==> src/rtl/channel_accum_blk_pkg.sv <==
// Shared definitions for the channel accumulator: default lane width,
// FSM state encodings and the partial-sum BRAM read latency.

`ifndef DW
`define DW 16
`endif

package channel_accum_blk_pkg;

    // Cycles from address/sel to i_psum_data.
    localparam int PSUM_RD_LAT = 1;

    typedef enum logic [1:0] {
        S_IDLE  = 2'd0,
        S_READ  = 2'd1,
        S_DRAIN = 2'd2,
        S_DONE  = 2'd3
    } state_t;

endpackage

==> src/rtl/channel_accum_blk_lane_act_sat.sv <==
// lane_act_sat: combinational reduction of one accumulator lane to DW bits.
// Build option ACCUM_RELU_EN: when defined, negative sums clamp to 0 (ReLU)
// and positive sums saturate to the DW max. When undefined, the result is a
// plain signed saturation to the DW range.

module lane_act_sat #(
    parameter int DW    = 16,
    parameter int ACC_W = 18
) (
    input  logic signed [ACC_W-1:0] i_acc,
    output logic signed [DW-1:0]    o_res
);

    localparam logic signed [ACC_W-1:0] MAX_V = {{(ACC_W-DW+1){1'b0}}, {(DW-1){1'b1}}};
`ifndef ACCUM_RELU_EN
    localparam logic signed [ACC_W-1:0] MIN_V = {{(ACC_W-DW+1){1'b1}}, {(DW-1){1'b0}}};
`endif

    // Clamp the wide sum into the DW output range.
    always_comb begin
        o_res = i_acc[DW-1:0];
`ifdef ACCUM_RELU_EN
        if (i_acc[ACC_W-1]) begin
            o_res = '0;
        end else if (i_acc > MAX_V) begin
            o_res = MAX_V[DW-1:0];
        end
`else
        if (i_acc > MAX_V) begin
            o_res = MAX_V[DW-1:0];
        end else if (i_acc < MIN_V) begin
            o_res = MIN_V[DW-1:0];
        end
`endif
    end

endmodule

==> src/rtl/channel_accum_blk.sv <==
// channel_accum_blk: after the conv layer finishes, reduces the IN_FM_CH
// partial-sum BRAMs plus a per-lane bias into one activated result word per
// address. Activation behaviour is selected by the ACCUM_RELU_EN build macro
// (see lane_act_sat).
//
// state   | meaning
// --------+--------------------------------------------------------------
// S_IDLE  | waiting for i_start; read address parked at 0
// S_READ  | one read per cycle, channel inner loop, address outer loop
// S_DRAIN | all reads issued; waiting for the final result write
// S_DONE  | one-cycle o_done pulse, then back to idle

`ifndef DW
`define DW 16
`endif

module channel_accum_blk
    import channel_accum_blk_pkg::*;
#(
    parameter int IN_FM_CH  = 3,
    parameter int LANES     = 4,
    parameter int DW        = `DW,
    parameter int OUT_DEPTH = 169
) (
    input  logic                         i_clk,
    input  logic                         i_rst,
    input  logic                         i_start,
    input  logic [DW*LANES-1:0]          i_bias,
    output logic [$clog2(OUT_DEPTH)-1:0] o_psum_bram_r_addr,
    output logic [$clog2(IN_FM_CH):0]    o_psum_bram_r_sel,
    input  logic [DW*LANES-1:0]          i_psum_data,
    output logic [DW*LANES-1:0]          o_result,
    output logic                         o_result_w_en,
    output logic [$clog2(OUT_DEPTH)-1:0] o_result_w_addr,
    output logic                         o_busy,
    output logic                         o_done
);

    localparam int ACC_W = DW + $clog2(IN_FM_CH + 1);
    localparam int AW    = $clog2(OUT_DEPTH);
    localparam int SW    = $clog2(IN_FM_CH) + 1;
    localparam logic [SW-1:0] LAST_CH   = SW'(IN_FM_CH - 1);
    localparam logic [AW-1:0] LAST_ADDR = AW'(OUT_DEPTH - 1);

    state_t                        state_q, state_d;
    logic [AW-1:0]                 rd_addr_q;
    logic [SW-1:0]                 rd_ch_q;
    logic [DW*LANES-1:0]           bias_q;
    logic                          last_rd;

    logic                          tag_vld_q  [PSUM_RD_LAT];
    logic [SW-1:0]                 tag_ch_q   [PSUM_RD_LAT];
    logic [AW-1:0]                 tag_addr_q [PSUM_RD_LAT];
    logic                          tag_vld;
    logic [SW-1:0]                 tag_ch;
    logic [AW-1:0]                 tag_addr;

    logic [LANES-1:0][ACC_W-1:0]   acc_q, acc_d;
    logic [LANES-1:0][DW-1:0]      act_res;
    logic [DW*LANES-1:0]           res_q;
    logic                          w_en_q;
    logic [AW-1:0]                 w_addr_q;

    assign last_rd  = (state_q == S_READ) && (rd_ch_q == LAST_CH) && (rd_addr_q == LAST_ADDR);
    assign tag_vld  = tag_vld_q[PSUM_RD_LAT-1];
    assign tag_ch   = tag_ch_q[PSUM_RD_LAT-1];
    assign tag_addr = tag_addr_q[PSUM_RD_LAT-1];

    // State register.
    always_ff @(posedge i_clk) begin
        if (i_rst) state_q <= S_IDLE;
        else       state_q <= state_d;
    end

    // Next-state logic; DRAIN ends on the write of the last address.
    always_comb begin
        state_d = state_q;
        case (state_q)
            S_IDLE:  if (i_start) state_d = S_READ;
            S_READ:  if (last_rd) state_d = S_DRAIN;
            S_DRAIN: if (w_en_q && (w_addr_q == LAST_ADDR)) state_d = S_DONE;
            S_DONE:  state_d = S_IDLE;
            default: state_d = S_IDLE;
        endcase
    end

    // Read address/channel counters and bias capture; start is only honoured in idle.
    always_ff @(posedge i_clk) begin
        if (i_rst) begin
            rd_addr_q <= '0;
            rd_ch_q   <= '0;
            bias_q    <= '0;
        end else begin
            case (state_q)
                S_IDLE: begin
                    if (i_start) begin
                        bias_q    <= i_bias;
                        rd_addr_q <= '0;
                        rd_ch_q   <= '0;
                    end
                end
                S_READ: begin
                    if (rd_ch_q == LAST_CH) begin
                        rd_ch_q <= '0;
                        if (rd_addr_q != LAST_ADDR) rd_addr_q <= rd_addr_q + AW'(1);
                    end else begin
                        rd_ch_q <= rd_ch_q + SW'(1);
                    end
                end
                S_DONE:  rd_addr_q <= '0;
                default: ;
            endcase
        end
    end

    // Valid/channel/address tag delayed to line up with the BRAM read data.
    always_ff @(posedge i_clk) begin
        if (i_rst) begin
            for (int i = 0; i < PSUM_RD_LAT; i++) begin
                tag_vld_q[i]  <= 1'b0;
                tag_ch_q[i]   <= '0;
                tag_addr_q[i] <= '0;
            end
        end else begin
            tag_vld_q[0]  <= (state_q == S_READ);
            tag_ch_q[0]   <= rd_ch_q;
            tag_addr_q[0] <= rd_addr_q;
            for (int i = 1; i < PSUM_RD_LAT; i++) begin
                tag_vld_q[i]  <= tag_vld_q[i-1];
                tag_ch_q[i]   <= tag_ch_q[i-1];
                tag_addr_q[i] <= tag_addr_q[i-1];
            end
        end
    end

    // Per-lane accumulate: channel 0 restarts from the bias, then activate.
    for (genvar l = 0; l < LANES; l++) begin : g_lane
        logic signed [ACC_W-1:0] psum_x, bias_x, base_x;
        assign psum_x   = {{(ACC_W-DW){i_psum_data[l*DW+DW-1]}}, i_psum_data[l*DW +: DW]};
        assign bias_x   = {{(ACC_W-DW){bias_q[l*DW+DW-1]}}, bias_q[l*DW +: DW]};
        assign base_x   = (tag_ch == '0) ? bias_x : $signed(acc_q[l]);
        assign acc_d[l] = base_x + psum_x;

        lane_act_sat #(
            .DW    (DW),
            .ACC_W (ACC_W)
        ) u_act (
            .i_acc (acc_d[l]),
            .o_res (act_res[l])
        );
    end

    // Accumulator update and result write on the last channel of each address.
    always_ff @(posedge i_clk) begin
        if (i_rst) begin
            acc_q    <= '0;
            res_q    <= '0;
            w_en_q   <= 1'b0;
            w_addr_q <= '0;
        end else begin
            w_en_q <= 1'b0;
            if (tag_vld) begin
                acc_q <= acc_d;
                if (tag_ch == LAST_CH) begin
                    w_en_q   <= 1'b1;
                    w_addr_q <= tag_addr;
                    res_q    <= act_res;
                end
            end
        end
    end

    assign o_psum_bram_r_addr = rd_addr_q;
    assign o_psum_bram_r_sel  = rd_ch_q;
    assign o_result           = res_q;
    assign o_result_w_en      = w_en_q;
    assign o_result_w_addr    = w_addr_q;
    assign o_busy             = (state_q != S_IDLE);
    assign o_done             = (state_q == S_DONE);

endmodule

==> config.mk <==
export PLATFORM = asap7
export DESIGN_NAME = channel_accum_blk
export DESIGN_NICKNAME = d
export VERILOG_FILES = /design/src/rtl/channel_accum_blk_pkg.sv /design/src/rtl/channel_accum_blk_lane_act_sat.sv /design/src/rtl/channel_accum_blk.sv
export SDC_FILE = /design/constraint.sdc
export NUM_CORES = 1
export LEC_CHECK = 0
export ABC_AREA = 1
export BUFFER_PORTS_ARGS = -buffer_cell BUFx2_ASAP7_75t_R
export CELL_PAD_IN_SITES_DETAIL_PLACEMENT = 0
export CELL_PAD_IN_SITES_GLOBAL_PLACEMENT = 2
export CORE_MARGIN = 1
export CORE_UTILIZATION = 34
export CORNER = BC
export DETAILED_ROUTE_END_ITERATION = 10
export GPL_ROUTABILITY_DRIVEN = 0
export HOLD_SLACK_MARGIN = 5.0
export PLACE_DENSITY_LB_ADDON = 0.08
export SLEW_MARGIN = 40
export SYNTH_ARGS = -nofsm -noshare
export SYNTH_HDL_FRONTEND = slang
export SYNTH_SLANG_ARGS = --single-unit
export TNS_END_PERCENT = 10
==> constraint.sdc <==
# times in ps, capacitances in fF
create_clock -name i_clk -period 373 [get_ports i_clk]
set_clock_uncertainty 20 [all_clocks]
set_input_delay 18.65 -clock i_clk [delete_from_list [all_inputs] [get_ports i_clk]]
set_output_delay 18.65 -clock i_clk [all_outputs]
set_load 2 [all_outputs]
==> asap7_excerpts/config.mk <==
# Some lines of asap7/config.mk
# A value set with ?= is a default, which the design's own settings replace.
export DONT_USE_CELLS          = *x1p*_ASAP7* *xp*_ASAP7*
export DONT_USE_CELLS          += SDF* ICG*
export MIN_ROUTING_LAYER       ?= M2
export MIN_CLK_ROUTING_LAYER   ?= M4
export MAX_ROUTING_LAYER       ?= M7
==> asap7_excerpts/tech.lef <==
# Some lines of asap7/lef/asap7_tech_1x_201209.lef
LAYER M1
  TYPE ROUTING ;
  DIRECTION VERTICAL ;
  PITCH 0.036 ;
  WIDTH 0.018 ;
END M1
LAYER M2
  TYPE ROUTING ;
  DIRECTION HORIZONTAL ;
  WIDTH 0.018 ;
  PITCH 0.045 0.036 ;
END M2
LAYER M3
  TYPE ROUTING ;
  DIRECTION VERTICAL ;
  PITCH 0.036 ;
  WIDTH 0.018 ;
END M3
LAYER M4
  TYPE ROUTING ;
  DIRECTION HORIZONTAL ;
  PITCH 0.048 ;
  WIDTH 0.024 ;
END M4
LAYER M5
  TYPE ROUTING ;
  DIRECTION VERTICAL ;
  PITCH 0.048 ;
  WIDTH 0.024 ;
END M5
LAYER M6
  TYPE ROUTING ;
  DIRECTION HORIZONTAL ;
  PITCH 0.064 ;
  WIDTH 0.032 ;
END M6
LAYER M7
  TYPE ROUTING ;
  DIRECTION VERTICAL ;
  PITCH 0.064 ;
  WIDTH 0.032 ;
  TYPE ROUTING ;
  DIRECTION VERTICAL ;
END M7
# Some lines of asap7/lef/asap7sc7p5t_28_R_1x_220121a.lef
SITE asap7sc7p5t
  CLASS CORE ;
  SIZE 0.054 BY 0.270 ;
END asap7sc7p5t
==> asap7_excerpts/setRC.tcl <==
# Some lines of asap7/setRC.tcl
# kohm/um and fF/um, for estimates until the routed wires are extracted.
set_layer_rc -layer M2 -resistance 4.62311E-02 -capacitance 1.84542E-01
set_layer_rc -layer M3 -resistance 3.63251E-02 -capacitance 1.53955E-01
set_layer_rc -layer M4 -resistance 2.03083E-02 -capacitance 1.89434E-01
set_layer_rc -layer M5 -resistance 1.93005E-02 -capacitance 1.71593E-01
set_layer_rc -layer M6 -resistance 1.18619E-02 -capacitance 1.76146E-01
set_layer_rc -layer M7 -resistance 1.25311E-02 -capacitance 1.47030E-01
set_wire_rc -signal -resistance 3.23151E-02 -capacitance 1.73323E-01
set_wire_rc -clock -resistance 5.13971E-02 -capacitance 1.44549E-01
==> asap7_excerpts/cells.lib <==
/* Excerpt of the cell library that the flow read, with its values unchanged. It holds, for a
   selection of cell families, the type with the most total area after synthesis of the first run.
   Some cells of the worst setup path after layout of the first run are included. Delay tables are
   given for some arcs of that path. All files have the units and conditions of the first. Other
   cells, attributes and tables are omitted. */
/* asap7/lib/NLDM/asap7sc7p5t_AO_RVT_FF_nldm_211120.lib.gz */
library (asap7sc7p5t_AO_RVT_FF_nldm_211120) {
  delay_model : table_lookup;
  capacitive_load_unit (1,ff);
  leakage_power_unit : "1pW";
  time_unit : "1ps";
  voltage_unit : "1V";
  nom_temperature : 0;
  nom_voltage : 0.77;
  operating_conditions (PVT_0P77V_0C) {
    process : 1;
    temperature : 0;
    voltage : 0.77;
  }
  cell (AOI21x1_ASAP7_75t_R) {
    area : 0.11664;
    leakage_power () {
      value : 80.7926;
    }
    pin (Y) {
      direction : output;
      function : "(!A1 * !B) + (!A2 * !B)";
    }
    pin (A1) {
      direction : input;
      capacitance : 1.23979;
    }
    pin (A2) {
      direction : input;
      capacitance : 1.08977;
    }
    pin (B) {
      direction : input;
      capacitance : 1.24162;
    }
  }
}
/* asap7/lib/NLDM/asap7sc7p5t_INVBUF_RVT_FF_nldm_220122.lib.gz */
library (asap7sc7p5t_INVBUF_RVT_FF_nldm_211120) {
  lu_table_template (delay_template_7x7_x1) {
    variable_1 : input_net_transition;
    variable_2 : total_output_net_capacitance;
  }
  cell (BUFx6f_ASAP7_75t_R) {
    area : 0.1458;
    pin (Y) {
      direction : output;
      function : "A";
      timing () {
        related_pin : "A";
        timing_sense : positive_unate;
        timing_type : combinational;
        cell_fall (delay_template_7x7_x1) {
          index_1 ("5, 10, 20, 40, 80, 160, 320");
          index_2 ("2.88, 5.76, 11.52, 23.04, 46.08, 92.16, 184.32");
          values ( \
            "11.6621, 13.293, 16.0337, 20.8956, 30.1405, 48.369, 84.7359", \
            "13.3651, 14.9841, 17.745, 22.5971, 31.841, 50.0699, 86.4332", \
            "16.4406, 18.0847, 20.795, 25.6444, 34.9128, 53.1437, 89.5148", \
            "20.8547, 22.59, 25.426, 30.38, 39.6808, 57.9089, 94.2168", \
            "27.0463, 28.9333, 31.9833, 37.1106, 46.4456, 64.7215, 101.006", \
            "35.7222, 37.8226, 41.1084, 46.4533, 55.8543, 74.0139, 110.301", \
            "48.2373, 50.5824, 54.2681, 60.1279, 69.7688, 87.9994, 124.265" \
          );
        }
      }
    }
    pin (A) {
      direction : input;
      capacitance : 1.33316;
    }
  }
}
/* asap7/lib/NLDM/asap7sc7p5t_OA_RVT_FF_nldm_211120.lib.gz */
library (asap7sc7p5t_OA_RVT_FF_nldm_211120) {
  cell (OAI21x1_ASAP7_75t_R) {
    area : 0.11664;
    leakage_power () {
      value : 91.5746;
    }
    pin (Y) {
      direction : output;
      function : "(!A1 * !A2) + (!B)";
    }
    pin (A1) {
      direction : input;
      capacitance : 1.23921;
    }
    pin (A2) {
      direction : input;
      capacitance : 1.07892;
    }
    pin (B) {
      direction : input;
      capacitance : 1.37889;
    }
  }
}
/* asap7/lib/NLDM/asap7sc7p5t_SIMPLE_RVT_FF_nldm_211120.lib.gz */
library (asap7sc7p5t_SIMPLE_RVT_FF_nldm_250407) {
  lu_table_template (delay_template_7x7) {
    variable_1 : input_net_transition;
    variable_2 : total_output_net_capacitance;
  }
  cell (NAND2x1_ASAP7_75t_R) {
    area : 0.08748;
    cell_leakage_power : 73.0228;
    leakage_power () {
      value : 73.0228;
    }
    pin (Y) {
      direction : output;
      function : "(!A) + (!B)";
    }
    pin (A) {
      direction : input;
      capacitance : 1.07898;
    }
    pin (B) {
      direction : input;
      capacitance : 1.08055;
    }
  }
  cell (NOR3x1_ASAP7_75t_R) {
    area : 0.16038;
    pin (Y) {
      direction : output;
      function : "(!A * !B * !C)";
      timing () {
        related_pin : "B";
        timing_sense : negative_unate;
        timing_type : combinational;
        cell_fall (delay_template_7x7) {
          index_1 ("5, 10, 20, 40, 80, 160, 320");
          index_2 ("0.72, 1.44, 2.88, 5.76, 11.52, 23.04, 46.08");
          values ( \
            "8.40637, 10.2052, 13.6794, 20.475, 33.9215, 60.7056, 114.203", \
            "9.85096, 11.6699, 15.1826, 22.0241, 35.4982, 62.2836, 115.812", \
            "12.4117, 14.5672, 18.2707, 25.1415, 38.6709, 65.4916, 119.049", \
            "15.9457, 18.6904, 23.5015, 31.4062, 45.0915, 71.9408, 125.494", \
            "20.7883, 24.4235, 30.5755, 40.8467, 57.4381, 84.9124, 138.49", \
            "27.8126, 32.4058, 40.4233, 53.8723, 75.5262, 109.448, 164.545", \
            "38.0671, 43.9657, 54.4301, 71.7294, 100.177, 144.355, 213.124" \
          );
        }
      }
    }
    pin (A) {
      direction : input;
      capacitance : 1.43523;
    }
    pin (B) {
      direction : input;
      capacitance : 1.39649;
    }
    pin (C) {
      direction : input;
      capacitance : 1.3572;
    }
  }
  cell (XOR2x2_ASAP7_75t_R) {
    area : 0.16038;
    pin (Y) {
      direction : output;
      function : "(A * !B) + (!A * B)";
      timing () {
        related_pin : "A";
        timing_sense : non_unate;
        timing_type : combinational;
        cell_rise (delay_template_7x7) {
          index_1 ("5, 10, 20, 40, 80, 160, 320");
          index_2 ("1.44, 2.88, 5.76, 11.52, 23.04, 46.08, 92.16");
          values ( \
            "23.4709, 26.0977, 30.5693, 38.6187, 54.0005, 84.4399, 145.205", \
            "24.9618, 27.5928, 32.0635, 40.1134, 55.4939, 85.9426, 146.701", \
            "27.5547, 30.1879, 34.6614, 42.7134, 58.1006, 88.5449, 149.304", \
            "31.3886, 34.001, 38.463, 46.5056, 61.9142, 92.3565, 153.093", \
            "37.0121, 39.6316, 44.0942, 52.1406, 67.5065, 97.9539, 158.701", \
            "45.4209, 48.0438, 52.5235, 60.5976, 75.9754, 106.402, 167.142", \
            "58.165, 60.816, 65.3113, 73.4073, 88.825, 119.302, 180.009" \
          );
        }
      }
    }
    pin (A) {
      direction : input;
      capacitance : 0.995826;
    }
    pin (B) {
      direction : input;
      capacitance : 1.08174;
    }
  }
}
/* asap7/lib/NLDM/asap7sc7p5t_SEQ_RVT_FF_nldm_220123.lib */
library (asap7sc7p5t_SEQ_RVT_FF_nldm_220123) {
  cell (DFFHQNx1_ASAP7_75t_R) {
    area : 0.2916;
    leakage_power () {
      value : 150.698;
    }
    pin (QN) {
      direction : output;
      function : "IQN";
    }
    pin (CLK) {
      direction : input;
      capacitance : 0.52201;
    }
    pin (D) {
      direction : input;
      capacitance : 0.62135;
    }
    ff (IQN,IQNN) {
      clocked_on : "CLK";
      next_state : "!D";
    }
  }
}
Cells and area after synthesis of the first run, for the excerpt's cell types:

Cells by type
* DFFHQNx1: number 234, total area 68.234 um^2
* OAI21x1: number 213, total area 24.844 um^2
* AOI21x1: number 208, total area 24.261 um^2
* NAND2x1: number 240, total area 20.995 um^2
* XOR2x2: number 61, total area 9.783 um^2
* NOR3x1: number 41, total area 6.576 um^2
* BUFx6f: number 5, total area 0.729 um^2
* types not in the excerpt (24): number 1099, total area 90.469 um^2
* total: number 2101, total area 245.892 um^2

Slew, load and delay along the final worst setup path of the first run:

Extracted parasitics: loads include the wires, and delays are computed at the effective capacitance, not at the whole load.

* kind: reg-to-reg
* clock arrival at the launching flip-flop: 62.3 ps

Arc by arc
* DFFHQNx1: pins CLK->QN, edges rise->fall, wire delay to the input 0.0 ps, input slew 11.7 ps, fanout 2, load capacitance 2.69 fF, cell delay 42.7 ps
* INVx2: pins A->Y, edges fall->rise, wire delay to the input 0.1 ps, input slew 24.1 ps, fanout 2, load capacitance 5.16 fF, cell delay 15.6 ps
* BUFx24: pins A->Y, edges rise->rise, wire delay to the input 0.4 ps, input slew 21.4 ps, fanout 57, load capacitance 88.06 fF, cell delay 24.4 ps
* NOR3x1: pins B->Y, edges rise->fall, wire delay to the input 28.0 ps, input slew 95.1 ps, fanout 3, load capacitance 4.02 fF, cell delay 36.6 ps
* NOR2x1: pins A->Y, edges fall->rise, wire delay to the input 0.2 ps, input slew 43.0 ps, fanout 1, load capacitance 0.95 fF, cell delay 12.9 ps
* XOR2x2: pins A->Y, edges rise->rise, wire delay to the input 0.1 ps, input slew 14.0 ps, fanout 3, load capacitance 3.97 fF, cell delay 30.1 ps
* NOR2x1: pins B->Y, edges rise->fall, wire delay to the input 0.6 ps, input slew 17.0 ps, fanout 2, load capacitance 1.88 fF, cell delay 11.9 ps
* NAND2x1: pins B->Y, edges fall->rise, wire delay to the input 0.2 ps, input slew 16.7 ps, fanout 1, load capacitance 1.26 fF, cell delay 11.2 ps
* OAI21x1: pins A2->Y, edges rise->fall, wire delay to the input 0.2 ps, input slew 16.2 ps, fanout 4, load capacitance 5.16 fF, cell delay 16.9 ps
* NAND2x1: pins A->Y, edges fall->rise, wire delay to the input 0.8 ps, input slew 30.8 ps, fanout 1, load capacitance 1.46 fF, cell delay 17.3 ps
* NAND3x1: pins A->Y, edges rise->fall, wire delay to the input 0.1 ps, input slew 18.8 ps, fanout 1, load capacitance 1.12 fF, cell delay 8.9 ps
* NAND2x1: pins B->Y, edges fall->rise, wire delay to the input 0.1 ps, input slew 12.6 ps, fanout 3, load capacitance 3.41 fF, cell delay 16.0 ps
* NOR2x1: pins A->Y, edges rise->fall, wire delay to the input 0.4 ps, input slew 25.9 ps, fanout 2, load capacitance 2.08 fF, cell delay 16.0 ps
* OA21x2: pins A2->Y, edges fall->fall, wire delay to the input 0.1 ps, input slew 18.4 ps, fanout 2, load capacitance 2.85 fF, cell delay 23.0 ps
* BUFx6f: pins A->Y, edges fall->fall, wire delay to the input 0.5 ps, input slew 12.1 ps, fanout 12, load capacitance 15.13 fF, cell delay 18.4 ps
* AOI21x1: pins A2->Y, edges fall->rise, wire delay to the input 3.5 ps, input slew 20.7 ps, fanout 1, load capacitance 0.71 fF, cell delay 10.6 ps

* data arrival time: 410.0 ps
* required time: 407.1 ps
* path slack: -3.0 ps

==> run metrics, run 1 <==
worst reg2reg path depth=15; DRC=0; dpl cells=2521; Non-Filler Instances=3115; Max Cap Viol=0; XOR/XNOR Fraction of Synth Area=0.0633; vias post-DR=20300; H-tree depth=1; CP Cell Sequence=INVx2, BUFx24, NOR3x1, NOR2x1, XOR2x2, NOR2x1, NAND2x1, OAI21x1, NAND2x1, NAND3x1, NAND2x1, NOR2x1, OA21x2, BUFx6f, AOI21x1; CORE AREA=717 µm²; number of clock sinks=234; largest family of logic cells by synthesized area=compound AO/OA/AOI/OAI gates; CP Launch Type=flop; Post-Syn Instances=2101; failing checks=setup timing; Avg Inst Size Synth=0.117 µm²; CTS tree=built; hold crit path type=in2reg; First DRT Iteration DRCs=219; Setup WS post-layout=-2.99 ps; number of synthesized register bits=234; CP Capture Type=flop; Die ar.=835 µm²; crit-path max cell delay=43 ps; post-layout util=0.443; actual slew at the worst max-slew pin=155 ps; Clk pin slew, worst setup/hold paths=12 ps; compound-cell area share of the yosys netlist=0.344; Ports=217; hold depth=7; commonest non-fill, non-tap cell in the layout=BUFx2; Slew Viols, Final=0; synth unique cells=31; drt wl/cell=2.16 µm; vias in the first global route=19500; drt pass-1 iters=5; Final Cycle Share=1.01; nets@finish=2991; Clock Root Buffer=BUFx8; CP Class=reg2reg; relative slew slack=0.517; Final Hold Fails=0; Peak VDD IR=6.47 mV; Max clock buf depth=3; CP max FO=57; leakage=206 nW; Initial Utilization=0.343; Critical Path AT=410 ps; Clock Latency Late Sink=69 ps; I/O Buffers=216; placement row count=99; dpl hpwl=4770 µm; RSZ-0062 raised after global routing=yes; dpl cell area=267 µm²; CP required=407 ps; Die Y=28.9 µm; CP max stage cell=DFFHQNx1; post-synthesis simple-gate area fraction=0.215; Yosys warning count=1; Fmax=2660 MHz; antenna viol nets, final=0; Vias/cell=6.50; synthesis-to-layout area growth=29.4%; share of cells above drive strength 1=0.444; TritonCTS Buffers=17; Die X=28.9 µm; Pwr per Cell Area=12000 mW/mm²; sequential share of the synthesized area=0.277; pin count of the biggest net entering global routing=96; GRT Util Overall=0.0956; status=finished with violations; Final Cell Area=318 µm²; syn_nets=2234; min Tclk post-route=376 ps; first-pass GRT wire length=10300 µm; Finish-stage setup viols=12; GRT overflow=0; commonest cells after routing, fill and taps aside=BUFx2, INVx1, DFFHQNx1; DRT Wirelength=6730 µm; n_diodes=0; cell area after synthesis=246 µm²; Adder-Cell Fraction of Synth Area=0.00273
-- synthesized netlist by cell type (all sizes together) --
cell type / n / area [µm²]
INV: 335 / 14.7
NAND2: 245 / 21.7
DFFHQN: 234 / 68.2
OAI21: 213 / 24.8
AOI21: 208 / 24.3
OA21: 202 / 20.6
NOR2: 174 / 15.4
AO21: 124 / 10.8
BUF: 111 / 9.21
XOR2: 61 / 9.78
NOR3: 41 / 6.58
XNOR2: 36 / 5.77
OA211: 31 / 3.62
NAND3: 27 / 4.33
AND2: 20 / 1.81
AND3: 16 / 1.40
AND4: 8 / 0.816
AND5: 3 / 0.350
OR4: 3 / 0.306
AOI211: 2 / 0.350
FA: 2 / 0.408
MAJ: 2 / 0.262
OR2: 2 / 0.175
AOI22: 1 / 0.146
-- per-stage QoR --
step	total power, W	TNS (ps)	setup WS, ps	hold slack [ps]
2_1_floorplan	0.00257	0	0.890	4.22
3_3_place_gp	0.00282	-1.75	-0.614	15.8
3_5_place_dp	0.00282	-88.1	-5.48	15.8
4_1_cts	0.00378	0	0.688	-19.6
5_1_grt	0.00395	-374	-10.6	6.09
6_report	0.00381	-22.6	-2.99	7.77
-- worst paths after layout --
| check | start | to | slack (ps) |
|---|---|---|---|
| worst max-delay path | tag_ch_q[0][1] | o_result[44] | -3 |
| worst min-delay path | i_psum_data[6] | o_result[6] | 8 |
| worst max register to register | tag_ch_q[0][1] | o_result[44] | -3 |
| worst min register to register | o_result_w_addr[5] | o_result_w_addr[5] | 16 |
-- power breakdown --
| part | switching (W) | internal (W) |
|---|---|---|
| Sequential | 0.0000599 | 0.00106 |
| Combinational | 0.00105 | 0.000848 |
| Clock | 0.000378 | 0.000416 |
| Total | 0.00149 | 0.00233 |
-- metal layers --
metal | GRT usage | wire, µm | up-vias
M2 | 0.226 | 2870 | 11100
M3 | 0.201 | 3300 | 683
M4 | 0.0167 | 371 | 164
M5 | 0.0178 | 188 | 0
M6 | 0 | 0 | 0
M1 | - | - | 8304
M7 | 0 | 0 | -
-- repair_timing --
item,in CTS,in global routing
gates cloned,0,5
endpoints found under the hold margin,208,11
pin swaps,1,42
resized for setup,3,51
setup endpoints to repair,36,62
hold buffers,511,23
setup buffers,2,25
-- sequential cells by signal, indices dropped and copies added, names as in the netlist --
name / flops
tag_ch_q: 3
acc_q: 72
tag_addr_q: 8
o_result_w_addr: 8
tag_vld_q: 1
o_psum_bram_r_addr: 8
o_result_w_en: 1
bias_q: 64
state_q: 2
o_psum_bram_r_sel: 3
o_result: 64
-- area by class of cell --
type	count	area [µm²]
Clock buffer	24	5.61
Clock inverter	4	0.539
Fill cell	3939	399
Inverter	335	14.8
Multi-Input combinational cell	1421	155
Sequential cell	234	68.3
Tap cell	248	7.23
Timing Repair Buffer	849	66.2
-- cell families after synthesis --
family / Yosys count
compound gates: 781
simple gates: 539
buf+inv: 446
flops: 234
xor+xnor: 97
fa+ha+maj: 4
-- critical path: cells and delay by family, from the launching register on --
kind / cells / cell delay, ps
AOI/OAI and AO/OA: 3 / 51
xor gates and xnor gates: 1 / 30
buffers and inverters: 3 / 58
DFF: 1 / 43
and+or+nand+nor: 8 / 131
(Power assumes the default switching activity.)
==> run 2, diff against run 1 <==
--- a/config.mk
+++ b/config.mk
@@ -6,11 +6,12 @@
 export NUM_CORES = 1
 export LEC_CHECK = 0
 export ABC_AREA = 1
+export ABC_CLOCK_PERIOD_IN_PS = 373
 export BUFFER_PORTS_ARGS = -buffer_cell BUFx2_ASAP7_75t_R
-export CELL_PAD_IN_SITES_DETAIL_PLACEMENT = 0
-export CELL_PAD_IN_SITES_GLOBAL_PLACEMENT = 2
+export CELL_PAD_IN_SITES_DETAIL_PLACEMENT = 1
+export CELL_PAD_IN_SITES_GLOBAL_PLACEMENT = 1
 export CORE_MARGIN = 1
-export CORE_UTILIZATION = 34
+export CORE_UTILIZATION = 42
 export CORNER = BC
 export DETAILED_ROUTE_END_ITERATION = 10
 export GPL_ROUTABILITY_DRIVEN = 0
==> run metrics, run 2 (synthesis results as in run 1) <==
Fmax=2670 MHz; FF/Latch Area=68.3 µm²; RSZ-0062 raised after global routing=yes; number of buffers and inverters on the critical path=8; antenna viol nets, final=0; n_diodes=0; failing checks=setup timing; pin count of the biggest net entering global routing=108; GRT Util Overall=0.122; placement row count=89; CORE AREA=580 µm²; Final Cycle Share=1.00; first-pass GRT wire length=10800 µm; Final Cell Area=320 µm²; dpl hpwl=4740 µm; synthesis-to-layout area growth=30.0%; Max Cap Viol=0; area of the multi-input gates=155 µm²; Die ar.=686 µm²; Clock Root Buffer=BUFx8; share of cells above drive strength 1=0.447; Clk pin slew, worst setup/hold paths=29 ps; vias post-DR=21000; Filler cells=4463; crit-path max cell delay=44 ps; Slew Viols, Final=0; Critical Path AT=410 ps; TritonCTS Buffers=16; Final Hold Fails=0; leakage=211 nW; CP Cell Sequence=INVx2, BUFx6f, BUFx6f, OAI21x1, INVx1, OAI21x1, NAND2x2, NOR2x1, INVx1, OAI21x1, AOI21x1, BUFx3, AOI21x1, OAI21x1, INVx2, BUFx6f, OAI21x1, AOI21x1; CP Class=reg2reg; Crit path top cell by count=OAI21x1; CTS tree=built; actual slew at the worst max-slew pin=228 ps; CP delay by family, top=buffers and inverters; commonest non-fill, non-tap cell in the layout=BUFx2; Pwr per Cell Area=12400 mW/mm²; vias in the first global route=20500; DRT Wirelength=7140 µm; Finish-stage setup viols=4; Peak VDD IR=4.18 mV; CP required=409 ps; CP max stage cell=DFFHQNx1; max reg flops=72; CP Launch Type=flop; Vias/cell=6.86; nets@finish=3008; most flop-heavy register=acc_q; Max clock buf depth=3; commonest cells after routing, fill and taps aside=BUFx2, INVx1, DFFHQNx1; status=finished with violations; Setup WS post-layout=-1.37 ps; Die X=26.2 µm; Clock Latency Late Sink=71 ps; dpl cell area=266 µm²; number of clock sinks=234; Initial Utilization=0.424; min Tclk post-route=374 ps; Die Y=26.2 µm; drt pass-1 iters=4; CP max FO=24; DRC=0; I/O Buffers=216; CP Capture Type=flop; relative slew slack=0.286; First DRT Iteration DRCs=177; GRT overflow=0; hold crit path type=in2reg; H-tree depth=1; Hold Slack=2.37 ps; Ports=217; drt wl/cell=2.33 µm
[run 2: changes by cell type in the layout (fill, tap and decap cells not counted), moves of 2 or more]
cell     delta
INVx3       -3
BUFx12f     +2
BUFx4f      +3
NOR3x1      -2
BUFx3      +11
BUFx16f     +2
BUFx6f      +4
INVx6       +2
BUFx2       -8
BUFx12      +2
NAND2x1     +4
NOR3x2      +2
NAND2x2     -4
[run 2: report_power, final]
| part | switching (W) | internal, W | total, W | leakage [nW] |
|---|---|---|---|---|
| combinational | 0.00107 | 0.000886 | 0.00195 | 166 |
| clock | 0.000390 | 0.000508 | 0.000898 | 6.93 |
| sequential | 0.0000614 | 0.00106 | 0.00112 | 38.4 |
[run 2: path summary, 6_finish.rpt]
kind,cells past startpoint,from,slack [ps],end
max,18,tag_ch_q[0][1],-1,o_result[60]
max reg2reg,18,tag_ch_q[0][1],-1,o_result[60]
min,7,i_start,2,o_psum_bram_r_sel[1]
min reg2reg,1,o_psum_bram_r_addr[4],14,tag_addr_q[0][4]
[run 2: repair_timing]
item | in CTS | in global routing
setup buffers | 3 | 43
cloned | 0 | 2
pin swaps | 1 | 43
hold endpoints to repair | 219 | 35
setup endpoints to repair | 17 | 61
resized for setup | 2 | 42
hold buffers | 499 | 30
[run 2: per-stage QoR]
step           worst slack, ps  setup TNS [ps]  total power [W]   util  cells
2_1_floorplan            0.890               0          0.00257      -   2101
3_3_place_gp              1.77               0          0.00282  0.458   2456
3_5_place_dp             -3.36           -34.1          0.00283  0.458   2456
4_1_cts                  0.828               0          0.00388  0.534   2986
5_1_grt                  -9.93            -156          0.00409  0.551   3063
6_report                 -1.37           -2.65          0.00397  0.551   3063
[run 2: cell type report]
type                            count  area share
Inverter                          335      0.0462
Multi-Input combinational cell   1421       0.486
Timing Repair Buffer              867       0.215
Tap cell                          178      0.0162
Sequential cell                   234       0.214
Clock inverter                      4     0.00205
Clock buffer                       24      0.0207
[run 2: worst reg2reg max path, stage delays in order (launching register included)]
cell      delay [ps]
DFFHQNx1          44
INVx2             13
BUFx6f            24
BUFx6f            51
OAI21x1           30
INVx1             10
OAI21x1           14
NAND2x2           13
NOR2x1            14
INVx1              9
OAI21x1           13
AOI21x1           17
BUFx3             18
AOI21x1           12
OAI21x1           14
INVx2             12
BUFx6f            18
OAI21x1           11
AOI21x1            9
[run 2: per-layer routing]
layer	GRT usage	share of wire	vias up	wire (µm)
M1	-	-	8338	-
M2	0.275	0.39	11700	2780
M3	0.273	0.52	812	3740
M4	0.0180	0.061	146	437
M5	0.0197	0.024	0	170
M6	0	0	0	0
M7	0	0	-	0
==> run 3, diff against run 2 <==
--- a/config.mk
+++ b/config.mk
@@ -10,13 +10,13 @@
 export BUFFER_PORTS_ARGS = -buffer_cell BUFx2_ASAP7_75t_R
 export CELL_PAD_IN_SITES_DETAIL_PLACEMENT = 1
 export CELL_PAD_IN_SITES_GLOBAL_PLACEMENT = 1
-export CORE_MARGIN = 1
+export CORE_MARGIN = 1.5
 export CORE_UTILIZATION = 42
 export CORNER = BC
 export DETAILED_ROUTE_END_ITERATION = 10
 export GPL_ROUTABILITY_DRIVEN = 0
 export HOLD_SLACK_MARGIN = 5.0
-export PLACE_DENSITY_LB_ADDON = 0.08
+export PLACE_DENSITY_LB_ADDON = 0.05
 export SLEW_MARGIN = 40
 export SYNTH_ARGS = -nofsm -noshare
 export SYNTH_HDL_FRONTEND = slang
==> run metrics, run 3 (synthesis results as in run 1) <==
Worst setup endpoint=o_result[51]; CORE AREA=580 µm²; max reg flops=72; most flop-heavy register=acc_q; DRT Wirelength=7280 µm; status=finished with violations; nets@finish=3022; Peak VDD IR=3.89 mV; Int Power=0.00249 W; commonest cells after routing, fill and taps aside=BUFx2, INVx1, DFFHQNx1; Pwr per Cell Area=12500 mW/mm²; hold crit path type=in2reg; TritonCTS Buffers=16; grt M4 use=0.0228; CP required=414 ps; Slew Viols, Final=0; CTS tree=built; drt pass-1 iters=4; RR Endpoint=o_result[51]; RSZ-0062 raised after global routing=yes; Final Cycle Share=1.01; CP max FO=57; vias in the first global route=20300; Final Hold Fails=0; Max clock buf depth=3; CP Class=reg2reg; Crit path top cell by count=OAI21x1; Fmax=2650 MHz; Die Y=27.2 µm; R2R setup slack=-4 ps; dpl hpwl=4730 µm; CP Capture Type=flop; Critical Path AT=418 ps; Clock Root Buffer=BUFx8; leakage=213 nW; Vias/cell=6.81; GRT Util Overall=0.112; failing checks=setup timing; worst setup path start=tag_ch_q[0][1]; crit-path max cell delay=44 ps; Sw Share=0.379; H-tree depth=1; n_diodes=0; Clock Latency Late Sink=67 ps; Ports=217; CP Launch Type=flop; relative slew slack=0.413; Max Cap Viol=0; Die X=27.2 µm; synthesis-to-layout area growth=30.9%; global route hottest layer=M3; NetSw=0.00152 W; RR Startpoint=tag_ch_q[0][1]; TNS Setup=-42.2 ps; CP Cell Sequence=INVx2, BUFx24, OAI21x1, INVx1, OAI21x1, NAND2x1, NOR2x1, INVx1, OAI21x1, AOI21x1, OAI21x1, NOR2x1, OAI21x1, INVx2, BUFx6f, OAI21x1, AOI21x1; min Tclk post-route=377 ps; clock network power share=0.225; number of clock sinks=234; Comb pwr share=0.495; M2 usage=0.244; vias post-DR=21000; I/O Buffers=216; actual slew at the worst max-slew pin=188 ps; share of cells above drive strength 1=0.458; DRC=0; GRT overflow=0; Reg power frac=0.280; First DRT Iteration DRCs=214; commonest non-fill, non-tap cell in the layout=BUFx2; pin count of the biggest net entering global routing=96; first-pass GRT wire length=10800 µm; antenna viol nets, final=0; placement row count=89; Setup WS post-layout=-3.88 ps; CP max stage cell=DFFHQNx1; Die ar.=740 µm²; drt wl/cell=2.37 µm; grt M3 use=0.253; worst reg2reg path depth=17; Finish-stage setup viols=14; Clk pin slew, worst setup/hold paths=13 ps; Initial Utilization=0.424; post-layout util=0.555
[run 3: cell types whose count changed in the layout (fill, tap and decap cells not counted), moves of 4 or more]
cell / change
NAND2x1: -13
BUFx3: +21
NOR2x1: -8
NAND2x2: +13
BUFx2: -4
NOR2x2: +8
[run 3: how the worst min path moves through the flow]
| stage | startpoint | endpoint | slack (ps) | cells after the start |
|---|---|---|---|---|
| after floorplan | i_bias[56] | bias_q[56] | 4 | 1 |
| after global placement | i_bias[11] | bias_q[11] | 16 | 2 |
| after detailed placement | i_bias[11] | bias_q[11] | 16 | 2 |
| after CTS | i_bias[24] | bias_q[24] | -18 | 5 |
| after global routing | i_bias[52] | bias_q[52] | 7 | 7 |
| final | i_psum_data[10] | o_result[10] | 7 | 8 |
[run 3: power groups by stage]
stage	Combinational [W]	Sequential [W]	Clock (W)
2_1_floorplan	0.00143	0.00114	0
3_3_place_gp	0.00166	0.00115	0
3_5_place_dp	0.00167	0.00115	0
4_1_cts	0.00184	0.00112	0.000912
5_1_grt	0.00207	0.00112	0.000937
6_report	0.00199	0.00112	0.000903
[run 3: routing by layer]
metal  wire [µm]  vias to the layer above
M1             -                     8366
M2          2750                    11600
M3          3860                      805
M4           468                      162
M5           205                        0
M6             0                        0
M7             0                        -
[run 3: area by class of cell]
class                           count  area (µm²)
Clock inverter                      3       0.248
Tap cell                          178        5.19
Sequential cell                   234        68.3
Inverter                          335        14.8
Clock buffer                       25        6.90
Timing Repair Buffer              881        70.0
Fill cell                        4459         258
Multi-Input combinational cell   1421         157
[run 3: critical path, delay by kind of cell (launching register included)]
kind            cells  cell delay (ps)
compound gates      8              130
buf+inv             6               89
flops               1               44
simple gates        3               46
[run 3: stage by stage]
stage / setup WS [ps] / cells / power (W) / hold slack, ps / cell area (µm²)
after CTS: 0.561 / 2981 / 0.00387 / -17.9 / 309
after global placement: -4.83 / 2451 / 0.00281 / 15.7 / 265
after global routing: -6.69 / 3077 / 0.00413 / 6.59 / 322
final: -3.88 / 3077 / 0.00401 / 7.23 / 322
after floorplan: 0.890 / 2101 / 0.00257 / 4.22 / 246
after detailed placement: -13.4 / 2451 / 0.00282 / 15.8 / 265
[run 3: what timing repair did]
action,in CTS,in global routing
endpoints found under the setup margin,28,62
pin swaps,1,68
endpoints found under the hold margin,199,14
gates cloned,0,5
hold buffers,498,28
resized for setup,5,83
setup buffers,4,64
